===== src/rtl/uart_rx_packet.sv =====
// UART packet receiver: 8-bit frames with parity, assembled into NUM_BYTES packets.
// Bytes gather in a staging register so packet_data only changes on packet_valid.
module uart_rx_packet #(
  parameter int CLKS_PER_BIT = 434,
  parameter int PARITY_TYPE  = 0,
  parameter int NUM_BYTES    = 14,
  parameter int GAP_TIMEOUT  = 50000
) (
  input  logic                   clk_50M,
  input  logic                   rst_n,
  input  logic                   rx,
  output logic [8*NUM_BYTES-1:0] packet_data,
  output logic                   packet_valid,
  output logic                   byte_valid,
  output logic                   parity_err,
  output logic                   frame_err,
  output logic                   busy
);

  localparam int CW = $clog2(CLKS_PER_BIT);
  localparam int GW = $clog2(GAP_TIMEOUT + 1);
  localparam int IW = $clog2(NUM_BYTES);
  localparam int PW = 8 * NUM_BYTES;

  localparam logic [CW-1:0] HALF    = CW'(CLKS_PER_BIT / 2 - 1);
  localparam logic [CW-1:0] FULL    = CW'(CLKS_PER_BIT - 1);
  localparam logic [IW-1:0] LAST    = IW'(NUM_BYTES - 1);
  localparam logic [GW-1:0] GAP_END = GW'(GAP_TIMEOUT - 1);
  localparam logic          PT      = 1'(PARITY_TYPE);

  typedef enum logic [2:0] {
    IDLE,
    START,
    DATA,
    PARITY,
    STOP
  } state_t;

  state_t state, state_nxt;

  logic          rx_m, rx_s;
  logic [CW-1:0] clk_cnt;
  logic [2:0]    bit_cnt;
  logic [7:0]    shift;
  logic          par_bit;
  logic [IW-1:0] idx;
  logic [GW-1:0] gap_cnt;
  logic [PW-1:0] stage;
  logic [PW-1:0] stage_nxt;
  logic          wait_hi;

  logic cnt_clr;
  logic start_det;
  logic smp_data;
  logic smp_par;
  logic smp_stop;
  logic par_ok;
  logic gap_hit;

  always_comb begin
    state_nxt = state;
    cnt_clr   = 1'b0;
    start_det = 1'b0;
    smp_data  = 1'b0;
    smp_par   = 1'b0;
    smp_stop  = 1'b0;
    unique case (state)
      IDLE: begin
        cnt_clr = 1'b1;
        if (!rx_s && !wait_hi) begin
          state_nxt = START;
          start_det = 1'b1;
        end
      end
      START: begin
        if (clk_cnt == HALF) begin
          cnt_clr   = 1'b1;
          state_nxt = rx_s ? IDLE : DATA;
        end
      end
      DATA: begin
        if (clk_cnt == FULL) begin
          cnt_clr  = 1'b1;
          smp_data = 1'b1;
          if (bit_cnt == 3'd7) state_nxt = PARITY;
        end
      end
      PARITY: begin
        if (clk_cnt == FULL) begin
          cnt_clr   = 1'b1;
          smp_par   = 1'b1;
          state_nxt = STOP;
        end
      end
      STOP: begin
        if (clk_cnt == FULL) begin
          cnt_clr   = 1'b1;
          smp_stop  = 1'b1;
          state_nxt = IDLE;
        end
      end
      default: state_nxt = IDLE;
    endcase
  end

  always_comb begin
    stage_nxt = stage;
    stage_nxt[int'(idx)*8 +: 8] = shift;
  end

  assign par_ok  = (par_bit == (^shift ^ PT));
  assign gap_hit = (state == IDLE) && !start_det &&
                   (idx != '0) && (gap_cnt == GAP_END);
  assign busy    = (idx != '0) || (state != IDLE);

  always_ff @(posedge clk_50M) begin
    if (!rst_n) state <= IDLE;
    else        state <= state_nxt;
  end

  always_ff @(posedge clk_50M) begin
    if (!rst_n) begin
      rx_m         <= 1'b1;
      rx_s         <= 1'b1;
      clk_cnt      <= '0;
      bit_cnt      <= '0;
      shift        <= '0;
      par_bit      <= 1'b0;
      idx          <= '0;
      gap_cnt      <= '0;
      stage        <= '0;
      wait_hi      <= 1'b0;
      packet_data  <= '0;
      packet_valid <= 1'b0;
      byte_valid   <= 1'b0;
      parity_err   <= 1'b0;
      frame_err    <= 1'b0;
    end else begin
      rx_m         <= rx;
      rx_s         <= rx_m;
      packet_valid <= 1'b0;
      byte_valid   <= 1'b0;
      parity_err   <= 1'b0;
      frame_err    <= 1'b0;

      clk_cnt <= cnt_clr ? '0 : clk_cnt + 1'b1;

      if (start_det) bit_cnt <= '0;
      if (smp_data) begin
        shift[bit_cnt] <= rx_s;
        bit_cnt        <= bit_cnt + 1'b1;
      end
      if (smp_par) par_bit <= rx_s;

      // a break keeps the line low; no new start until it idles high
      if (smp_stop && !rx_s)           wait_hi <= 1'b1;
      else if (state == IDLE && rx_s)  wait_hi <= 1'b0;

      if (start_det || idx == '0 || gap_hit) gap_cnt <= '0;
      else if (state == IDLE)                gap_cnt <= gap_cnt + 1'b1;

      if (smp_stop) begin
        if (!rx_s) begin
          frame_err <= 1'b1;
          idx       <= '0;
        end else if (!par_ok) begin
          parity_err <= 1'b1;
          idx        <= '0;
        end else begin
          byte_valid <= 1'b1;
          stage      <= stage_nxt;
          if (idx == LAST) begin
            packet_data  <= stage_nxt;
            packet_valid <= 1'b1;
            idx          <= '0;
          end else begin
            idx <= idx + 1'b1;
          end
        end
      end else if (gap_hit) begin
        frame_err <= 1'b1;
        idx       <= '0;
      end
    end
  end

endmodule


===== config.mk =====
export PLATFORM = asap7
export DESIGN_NAME = uart_rx_packet
export DESIGN_NICKNAME = d
export VERILOG_FILES = /design/src/rtl/uart_rx_packet.sv
export SDC_FILE = /design/constraint.sdc
export NUM_CORES = 1
export LEC_CHECK = 0
export ABC_AREA = 1
export CAP_MARGIN = 25
export CORE_MARGIN = 1.5
export CORE_UTILIZATION = 50
export CORNER = WC
export CTS_BUF_LIST = BUFx2_ASAP7_75t_R BUFx4_ASAP7_75t_R BUFx8_ASAP7_75t_R
export CTS_CLUSTER_SIZE = 30
export DETAILED_ROUTE_END_ITERATION = 10
export DONT_BUFFER_PORTS = 1
export GPL_ROUTABILITY_DRIVEN = 1
export PLACE_DENSITY = 0.68
export RECOVER_POWER = 25
export SYNTH_ARGS = -nofsm -noshare
export SYNTH_HDL_FRONTEND = slang
export SYNTH_SLANG_ARGS = --single-unit

===== constraint.sdc =====
# times in ps, capacitances in fF
create_clock -name clk_50M -period 515 [get_ports clk_50M]
set_input_delay 103 -clock clk_50M [delete_from_list [all_inputs] [get_ports clk_50M]]
set_output_delay 103 -clock clk_50M [all_outputs]
set_load 2 [all_outputs]

=== Word-level counts from Yosys, hierarchy flattened ===
Cells that the tools add are included.

* Output and inout port bits: 117
* Word-level logic and storage cells: 106
* Register bits after elaboration: 275
* Input port bits: 3

* $lt $le $gt $ge: 2
* Shifts and indexed selects: 2
* Add/subtract/negate cells: 5
* Mux-type cells: 35
* Reductions and logical operators: 29
* Eq/ne operators: 16
* Bitwise gates (word level): 1

{| class="wikitable"
|+ Operators by type and width
! cell !! number
|-
| $bwmux W112 || 1
|-
| $shift A8 B33 Y112 const A || 1
|-
| $shiftx A8 B33 Y112 || 1
|-
| $neg A7 Y33 || 1
|-
| $mux W3 || 8
|-
| $mux W4 || 5
|-
| $add A16 B1 Y16 const B || 1
|-
| $eq A16 B16 Y1 const B || 1
|-
| $mux W1 || 16
|-
| $pmux W3 S5 || 1
|-
| $ne A2 B2 Y1 const B || 6
|-
| $add A9 B1 Y9 const B || 1
|-
| $eq A9 B8 Y1 const B || 1
|-
| $eq A9 B9 Y1 const B || 1
|-
| $bwmux W8 || 1
|-
| $reduce_and A4 Y1 || 2
|-
| $reduce_xor A8 Y1 || 1
|-
| $logic_and A1 B1 Y1 || 7
|-
| $eq A3 B2 Y1 const B || 2
|-
| $eq A3 B3 Y1 const B || 2
|-
| $reduce_and A3 Y1 || 2
|-
| $reduce_and A6 Y1 || 1
|-
| $reduce_bool A2 Y1 || 3
|-
| $add A4 B1 Y4 const B || 1
|-
| 18 further kinds || 23
|}

=== Depth between registers and ports, before layout ===
Gate-level depths: netlist of the first run.

* Depth after elaboration: 10
* Gate-level depth with buffers: 12
* Mapped depth without buffers: 10

=== Worst setup path after synthesis of the first run ===
Ideal clock, no wire load.

* Path kind: reg2reg
* Start point: reg shift[3]
* End point: reg packet_data[110]
* Period minus slack after synthesis: 458.2 ps
* Cell stages (with the launch flop): 10
* Required time: 485.7 ps
* Setup slack: 56.8 ps
* Library setup time: 29.3 ps
* Buffers on the path: 2
* Arrival: 428.9 ps
* Cells stage by stage: DFFHQNx1 XNOR2x2 NAND2x2 AOI21x1 OAI21x1 AOI21x1 BUFx12f BUFx12f AO21x1 NOR2x2

* Cells in the longest elaborated chain, start to end: 3
* Elaborated cells on any way between the ends: 5
* Classes of those cells: 1 x eq/ne; 1 x shift; 1 x mux; 2 x reduce/logical

{| class="wikitable"
|+ RTL lines
! element !! RTL line !! RTL
|-
| start: declaration || 44 || <nowiki>logic [7:0] shift;</nowiki>
|-
| start signal: indexed assignment || 150 || <nowiki>shift[bit_cnt] <= rx_s;</nowiki>
|-
| $reduce_xor A8 Y1 || 111 || <nowiki>assign par_ok = (par_bit == (^shift ^ PT));</nowiki>
|-
| $eq A1 B1 Y1 || 111 ||
|-
| $reduce_and A4 Y1 (no source line) || n/a ||
|-
| end signal: assignment || 173 || <nowiki>packet_data <= stage_nxt;</nowiki>
|-
| end: declaration || 12 || <nowiki>output logic [8*NUM_BYTES-1:0] packet_data,</nowiki>
|}

Parallel ways exist; a longest one is shown, timed or not.
A chain may end at the register's enable or synchronous reset.

=== Worst setup path after layout of the first run ===
* Start point: reg shift[0]
* End point: reg stage[88]

* Cells in the longest elaborated chain, start to end: 3
* Elaborated cells on any way between the ends: 5
* Classes of those cells: 1 x eq/ne; 1 x shift; 1 x mux; 2 x reduce/logical

{| class="wikitable"
|+ RTL lines
! element !! RTL line !! RTL
|-
| parallel branches: the longest is 3 deep, another holds $shiftx A8 B33 Y112 || n/a ||
|-
| end signal: assignment || 171 || <nowiki>stage <= stage_nxt;</nowiki>
|-
| end: declaration || 48 || <nowiki>logic [PW-1:0] stage;</nowiki>
|}

Parallel ways; which one is timed is not known.

==> results of run 1 <==
==> worst max-delay path: stages, from the launching register on <==
cell,delay [ps]
DFFHQNx2,123
XOR2x2,61
NAND2x2,26
AOI21x1,23
OAI21x1,36
AOI21x1,31
BUFx6f,46
BUFx10,57
AO21x1,49
NOR2x2,16
==> final timing paths <==
path | endpoint | cells after the start | slack (ps) | startpoint
worst max-delay path | stage[88] | 9 | 13 | shift[0]
worst min-delay path | bit_cnt[0] | 2 | 11 | rst_n
worst max register to register | stage[88] | 9 | 13 | shift[0]
worst min register to register | rx_s | 1 | 68 | rx_m
==> flip-flops by register name, summed over array words and instances (netlist names) <==
register      cells
bit_cnt           3
byte_valid        1
clk_cnt           9
frame_err         1
gap_cnt          16
idx               4
packet_data     112
packet_valid      1
par_bit           1
parity_err        1
rx_m              1
rx_s              1
shift             8
stage           111
state             3
wait_hi           1
==> power breakdown <==
part | switching (mW) | leakage (nW) | internal (mW)
clock | 0.179 | 167 | 0.255
sequential | 0.000744 | 688 | 0.498
combinational | 0.0297 | 2270 | 0.0150
total | 0.209 | 3120 | 0.768
==> kinds of logic (layout without fill, tap and decap cells) <==
family | after synthesis | after routing | synth area share, %
DFF | 274 | 274 | 34.39
and+or+nand+nor | 577 | 577 | 26.50
buffers and inverters | 405 | 441 | 12.16
xor gates and xnor gates | 16 | 16 | 1.130
AOI/OAI and AO/OA | 555 | 555 | 25.82
==> area by class of cell <==
cell class | instances | area [sq um]
clock buffers | 58 | 8.923
repair buffers | 102 | 9.696
multi-input cells | 1148 | 124.4
fillers | 2391 | 218.4
well taps | 158 | 4.607
flip-flops and latches | 274 | 79.93
inverters | 277 | 12.29
clock inverters | 4 | 0.2624
==> cells in the final DEF (no fill, tap or decap), drive strengths merged, types with 2 or more instances in the layout <==
| cell type | instances |
|---|---|
| OR4 | 3 |
| NAND3 | 95 |
| OA211 | 2 |
| NAND2 | 136 |
| OA21 | 77 |
| AO21 | 142 |
| OR3 | 14 |
| BUF | 160 |
| XOR2 | 9 |
| AOI21 | 155 |
| OAI21 | 177 |
| AND2 | 84 |
| NOR2 | 199 |
| INV | 281 |
| AND3 | 36 |
| OR2 | 2 |
| AND4 | 5 |
| DFFHQN | 274 |
| NOR3 | 2 |
| XNOR2 | 7 |
==> routing by layer <==
| metal | GRT usage [%] | up-vias | share of wire [%] |
|---|---|---|---|
| M1 | - | 5839 | - |
| M2 | 21.09 | 8027 | 41 |
| M3 | 17.07 | 567 | 48 |
| M4 | 2.403 | 133 | 7.7 |
| M5 | 1.837 | 0 | 3.1 |
| M6 | 0 | 0 | 0 |
| M7 | 0 | - | 0 |
==> stage by stage <==
stage | instances | TNS [ps] | cell area, sq um | util [%]
2_1_floorplan | 1827 | 0 | 232.3 | -
3_3_place_gp | 1945 | 0 | 229.5 | 50.07
3_5_place_dp | 1945 | -1.524 | 229.5 | 50.07
4_1_cts | 2013 | 0 | 239.2 | 52.19
5_1_grt | 2021 | -0.5184 | 240.1 | 52.37
6_report | 2021 | 0 | 240.1 | 52.37
==> repair_timing <==
item / CTS / global route
pin swaps: 0 / 2
setup endpoints to repair: 4 / 81
gates resized for setup: 3 / 5
hold buffers: 6 / 1
endpoints found under the hold margin: 3 / 1
setup buffers: 0 / 7
==> out/summary.txt, run 1 <==
outcome - finished, final reports clean
yosys warns - 1
post-DR vias/cell - 7.207
total core area - 458.4 sq um
HP Class - in -> reg
Slew headroom - 22.38%
vias - 14570
endpoints failing setup - 0
# DRC - 0
Commonest cells post-synth - DFFHQNx1 (274), INVx1 (273), OAI21x1 (177)
Yosys top cell area share - 34.39%
Setup Crit Path Kind - reg -> reg
leakage power total - 3123 nW
post-synth top area cell - DFFHQNx1
n_diodes - 0
final hold slack - 10.75 ps
top cells by area, synth - DFFHQNx1 (34%), OAI21x1 (8.9%), AOI21x1 (7.8%)
Async S/R FF share, synth - 0%
register area share after synthesis - 34.39%
Root Driver - BUFx8
largest net degree at the start of global routing - 66
routed wl M4 - 338 um
Worst-path clk slew - 21 ps
syn_nets - 1830
worst-margin pin slew - 248.4 ps
Max FO, Critical Path - 22
die area - 602.9 sq um
Crit path required time - 611 ps
final hold viol count - 0
critical path startpoint category - register
synth unique cells - 36
DR iter-0 viols - 270
H-tree lvl count - 2
gate count of the mapped netlist - 1827
Tot Pwr - 0.9807 mW
achievable frequency - 1991 MHz
Final Worst Setup Slack - 12.80 ps
Initial Utilization - 50.68%
area grow syn2layout - 3.333%
Post-Route WL - 4413 um
share of cells above drive strength 1 - 23.89%
most frequent cell after synthesis - DFFHQNx1
Ports - 120
Synth Cell Area - 232.3 sq um
unrepaired setup endpoints after global routing - yes
M3 WL - 2109 um
Peak VDD IR - 0.002821 V
max cap viols - 0
gpl congestion - 0.5558
CTS tree - done
GRT overflow - 0
Period minus WS final - 502.2 ps
Clock Latency Late Sink - 118 ps
TritonCTS Buffers - 36
first-pass GRT wire length - 6984 um
post-route ant nets - 0
DRT M2 WL - 1830 um
Top FF cell, synth - DFFHQNx1
Max Slew Vio Count - 0
GRT Util Overall - 8.696%
dpl hpwl - 3130 um
crit path capture type - register
Die Wd - 24.56 um
drt first pass iters - 3
die height - 24.56 um
nets - 1842
CTS Sinks - 274
final worst-path cycle share - 97.51%
#FFs+latches synth - 274
Synth Area per Inst - 0.1272 sq um
wire length per cell - 2.184 um
worst slack, placed - -0.6881 ps
Worst Skew - 7.839 ps
Worst EP arrival - 598 ps
PortBufs - 0
number of global-route vias before repair - 13390
PwrDens - 4085 nW/um^2
FP Rows - 79
clock buffer depth - 3
No activity file was read; power rests on OpenSTA's default activity.
==> run 2: changes to the inputs <==
CAP_MARGIN = 20   (was 25)
PLACE_DENSITY = not set   (was 0.68)
PLACE_DENSITY_LB_ADDON = 0.05   (was not set)
==> run 2 against run 1 <==
Effect of this change: clock skew shrank 0.74 ps; core utilization is 1.1 points higher; combinational power is 1% higher; total power up 1.4%.
==> out/summary.txt, run 2 (synthesized netlist as in run 1, its figures left out) <==
area occupied by multi-input gates - 124.4 sq um
Global Route M3 Usage - 17.73%
Largest register FFs - 112
post-place instance area - 231.3 sq um
Crit path required time - 609 ps
gpl congestion - 0.5601
final worst-path cycle share - 98.21%
outcome - finished, final reports clean
achievable frequency - 1977 MHz
reg-to-reg setup timing slack - 9 ps
GRT Util Overall - 8.827%
# DRC - 0
Worst Setup SP - shift[0]
CP endpoint - stage[52]
grt M2 use - 20.99%
final hold viol count - 0
Fill cells - 2504
CTS Sinks - 274
DR iter-0 viols - 154
Ports - 120
PortBufs - 0
critical path startpoint category - register
Setup Crit Path Kind - reg -> reg
HP Class - in -> reg
FP Rows - 79
die height - 24.56 um
PwrDens - 4060 nW/um^2
Worst Skew - 7.101 ps
die area - 602.9 sq um
Top Registers - packet_data: 112 flops, stage: 111 flops, gap_cnt: 16 flops
unrepaired setup endpoints after global routing - yes
TritonCTS Buffers - 37
leakage power total - 3271 nW
reg-to-reg endpoint - stage[52]
Peak VDD IR - 0.002007 V
Die Wd - 24.56 um
GRT M4 Usage - 2.270%
Initial Utilization - 50.68%
first-pass GRT wire length - 7050 um
Slew headroom - 10.89%
final instance area - 244.9 sq um
number of global-route vias before repair - 13290
Clock Latency Late Sink - 119 ps
Seq. cell area - 79.90 sq um
Tot Pwr - 0.9944 mW
H-tree lvl count - 2
nets - 1888
clock buffer depth - 3
dpl hpwl - 3101 um
post-route ant nets - 0
Root Driver - BUFx8
total core area - 458.4 sq um
post-DR vias/cell - 7.135
GRT overflow - 0
Max FO, Critical Path - 17
grt peak-use layer - M2
largest net degree at the start of global routing - 51
area grow syn2layout - 5.422%
Worst EP arrival - 599 ps
commonest non-fill, non-tap cell in the layout - DFFHQNx1
Worst-path clk slew - 21 ps
drt first pass iters - 4
Period minus WS final - 505.8 ps
share of cells above drive strength 1 - 25.59%
Register-to-Register Path Depth - 12
endpoints failing setup - 0
wire length per cell - 2.226 um
R2R Path Start - shift[0]
max cap viols - 0
most frequent cells in the layout - DFFHQNx1 (274), INVx1 (272), OAI21x1 (177)
Max Slew Vio Count - 0
n_diodes - 0
crit path capture type - register
Post-Route WL - 4596 um
CTS tree - done
vias - 14730
worst-margin pin slew - 285.2 ps
Reg with most FFs - packet_data
==> run 2: cell count changes in the layout (fill, tap and decap cells not counted), sizes merged <==
cell and change:
BUF +45, INV -1
==> run 2: layout make-up <==
class                           instances  area share, %
Clock buffer                           58          3.768
Clock inverter                          3        0.09525
Inverter                              277          5.018
Multi-Input combinational cell       1148          50.80
Sequential cell                       274          32.62
Tap cell                              158          1.881
Timing Repair Buffer                  147          5.816
==> run 2: metrics by stage <==
step | hold slack, ps | utilization, % | instances | TNS, ps | worst slack, ps
global placement | 68.09 | 50.45 | 1967 | -0.8600 | -0.8600
CTS | 2.136 | 52.66 | 2036 | 0 | 0.04766
global route | 3.758 | 53.43 | 2065 | -37.29 | -5.141
detailed placement | 68.08 | 50.45 | 1967 | -4.766 | -4.337
floorplan | 67.36 | - | 1827 | 0 | 56.82
finish | 13.41 | 53.43 | 2065 | 0 | 9.232
==> run 2: report_power, final <==
group          leakage, nW  total [mW]  internal (mW)  switching, mW
clock network          174       0.447          0.266          0.181
registers              687       0.500          0.498       0.000943
logic                 2410      0.0475         0.0152         0.0299
==> run 2: how the worst min path moves through the flow <==
| stage | from | end | depth (start not counted) | slack [ps] |
|---|---|---|---|---|
| 3_3_place_gp | rx_m | rx_s | 1 | 68 |
| 3_5_place_dp | rx_m | rx_s | 1 | 68 |
| 5_1_grt | rst_n | wait_hi | 1 | 4 |
| 4_1_cts | rst_n | bit_cnt[0] | 2 | 2 |
| 2_1_floorplan | rx_m | rx_s | 1 | 67 |
| 6_report | rst_n | rx_s | 2 | 13 |
==> run 2: what timing repair did <==
| action | 4_1_cts | 5_1_grt |
|---|---|---|
| resized for setup | 3 | 34 |
| cloned | 0 | 7 |
| pin swaps | 0 | 4 |
| setup endpoints to repair | 28 | 132 |
| setup buffers | 2 | 21 |
| endpoints found under the hold margin | 4 | 1 |
| hold buffers | 6 | 1 |
==> run 2: routing by layer <==
layer,share of wire [%],wire [um],vias up
M7,0,0,-
M6,0,0,0
M5,2.7,126,0
M4,6.7,310,127
M3,48,2208,512
M2,42,1950,8165
M1,-,-,5929
==> run 2: critical path, stage by stage, from the launching register on <==
cell	delay (ps)
DFFHQNx1	85
BUFx6f	41
XOR2x2	59
NAND2x2	17
BUFx2	33
NAND3x1	21
AOI21x1	23
OAI21x1	42
BUFx6f	41
BUFx6f	27
BUFx6f	40
OAI21x1	23
AOI21x1	23
==> run 3: changes to the inputs <==
REMOVE_ABC_BUFFERS = 1   (was not set)
SLEW_MARGIN = 20   (was not set)
==> run 3 against run 2 <==
Effect of this change: wire length is 3.8% lower; via count is 2.4% lower; fmax is 1.9% higher; largest power group unchanged; critical path depth is 1 lower; core utilization is 0.88 points lower; die area stayed put; final area is 1.6% lower; critical endpoint is now packet_data[0].
==> out/summary.txt, run 3 (synthesized netlist as in run 1, its figures left out) <==
nets - 1848
Clock Latency Late Sink - 118 ps
PortBufs - 0
Tot Pwr - 0.9720 mW
Initial Utilization - 50.68%
Period minus WS final - 496.1 ps
largest stage delay on the critical path - 81 ps
Peak VDD IR - 0.002338 V
share of cells above drive strength 1 - 23.89%
n_diodes - 0
Slew headroom - 26.68%
GRT overflow - 0
final worst-path cycle share - 96.33%
# DRC - 0
Reg with most FFs - packet_data
commonest non-fill, non-tap cell in the layout - DFFHQNx1
Crit path required time - 607 ps
number of global-route vias before repair - 13440
Top Registers - packet_data: 112 flops, stage: 111 flops, gap_cnt: 16 flops
die height - 24.56 um
crit path cell chain - INVx1 > AND3x1 > INVx1 > NOR2x2 > NAND3x1 > AOI21x1 > BUFx6f > BUFx6f > BUFx2 > NAND3x1 > AOI21x1
endpoints failing setup - 0
CP endpoint - packet_data[0]
gpl congestion - 0.5492
Root Driver - BUFx8
CTS Sinks - 274
Setup Crit Path Kind - reg -> reg
HP Class - in -> reg
max cap viols - 0
DR iter-0 viols - 264
Critical-path top delay cell - DFFHQNx1
Max Slew Vio Count - 0
Die Wd - 24.56 um
TritonCTS Buffers - 37
clock buffer depth - 3
outcome - finished, final reports clean
Worst Skew - 6.672 ps
reg-to-reg setup timing slack - 19 ps
setup bufs post-CTS - 0
CTS tree - done
Ports - 120
Worst-path clk slew - 22 ps
reg-to-reg endpoint - packet_data[0]
crit path capture type - register
most frequent cells in the layout - DFFHQNx1 (273), INVx1 (272), OAI21x1 (177)
FP Rows - 79
unrepaired setup endpoints after global routing - no
Register-to-Register Path Depth - 11
die area - 602.9 sq um
Worst Setup SP - clk_cnt[5]
area grow syn2layout - 3.690%
vias - 14380
post-DR vias/cell - 7.103
post-route ant nets - 0
R2R Path Start - clk_cnt[5]
total core area - 458.4 sq um
final instance area - 240.9 sq um
wire length per cell - 2.184 um
Post-Route WL - 4423 um
first-pass GRT wire length - 7061 um
critical path startpoint category - register
PwrDens - 4035 nW/um^2
Largest register FFs - 112
dpl hpwl - 3119 um
largest net degree at the start of global routing - 76
GRT Util Overall - 8.820%
final hold viol count - 0
worst-margin pin slew - 234.6 ps
leakage power total - 3167 nW
H-tree lvl count - 2
achievable frequency - 2016 MHz
Layout Utilization - 52.55%
Max FO, Critical Path - 21
drt first pass iters - 4
Worst EP arrival - 588 ps
post-place instance area - 231.0 sq um
[run 3: what timing repair did]
item	in CTS	in global routing
resized for setup	0	5
hold buffers	3	0
endpoints found under the setup margin	0	39
endpoints found under the hold margin	19	0
[run 3: layout make-up]
cell class	instances	area [sq um]
Multi-Input combinational cell	1148	124.2
Clock buffer	59	8.792
Clock inverter	2	0.1458
Inverter	277	12.29
Timing Repair Buffer	107	10.98
Sequential cell	274	79.91
Fill cell	2495	217.5
Tap cell	158	4.607
[run 3: worst min path at each step]
stage               slack (ps)  depth (start not counted)         end  start
global route                 2                          2    state[1]  rst_n
global placement            68                          1        rx_s   rx_m
CTS                          4                          2  bit_cnt[0]  rst_n
floorplan                   67                          1        rx_s   rx_m
detailed placement          68                          1        rx_s   rx_m
finish                      11                          2    state[1]  rst_n
[run 3: per-layer routing]
| metal | wire length, um | up-vias | global-route usage (%) |
|---|---|---|---|
| M1 | - | 5851 | - |
| M2 | 1854 | 7918 | 20.91 |
| M3 | 2130 | 486 | 17.53 |
| M4 | 303 | 129 | 2.422 |
| M5 | 135 | 0 | 2.149 |
| M6 | 0 | 0 | 0 |
| M7 | 0 | - | 0 |
[run 3: stage by stage]
step	std cells	hold WS [ps]	setup WS, ps	setup TNS (ps)
floorplan	1699	66.77	-1582	-335319
finish	2025	11.16	18.89	0
global route	2025	1.945	0.1888	0
detailed placement	1960	67.79	10.66	0
global placement	1960	68.08	18.39	0
CTS	2024	3.673	4.932	0
[run 3: worst max-delay path: cells and delay by family, from the launching register on]
family / cells / cell delay (ps)
buffers and inverters: 5 / 195
AND/OR/NAND/NOR: 4 / 121
flip-flops: 1 / 81
AO/OA/AOI/OAI: 2 / 62
[run 3: power breakdown]
| part | internal [mW] | total (mW) | switching (mW) | leakage, nW |
|---|---|---|---|---|
| Clock | 0.248 | 0.426 | 0.177 | 161 |
| Sequential | 0.499 | 0.500 | 0.000868 | 687 |
| Combinational | 0.0148 | 0.0463 | 0.0291 | 2320 |
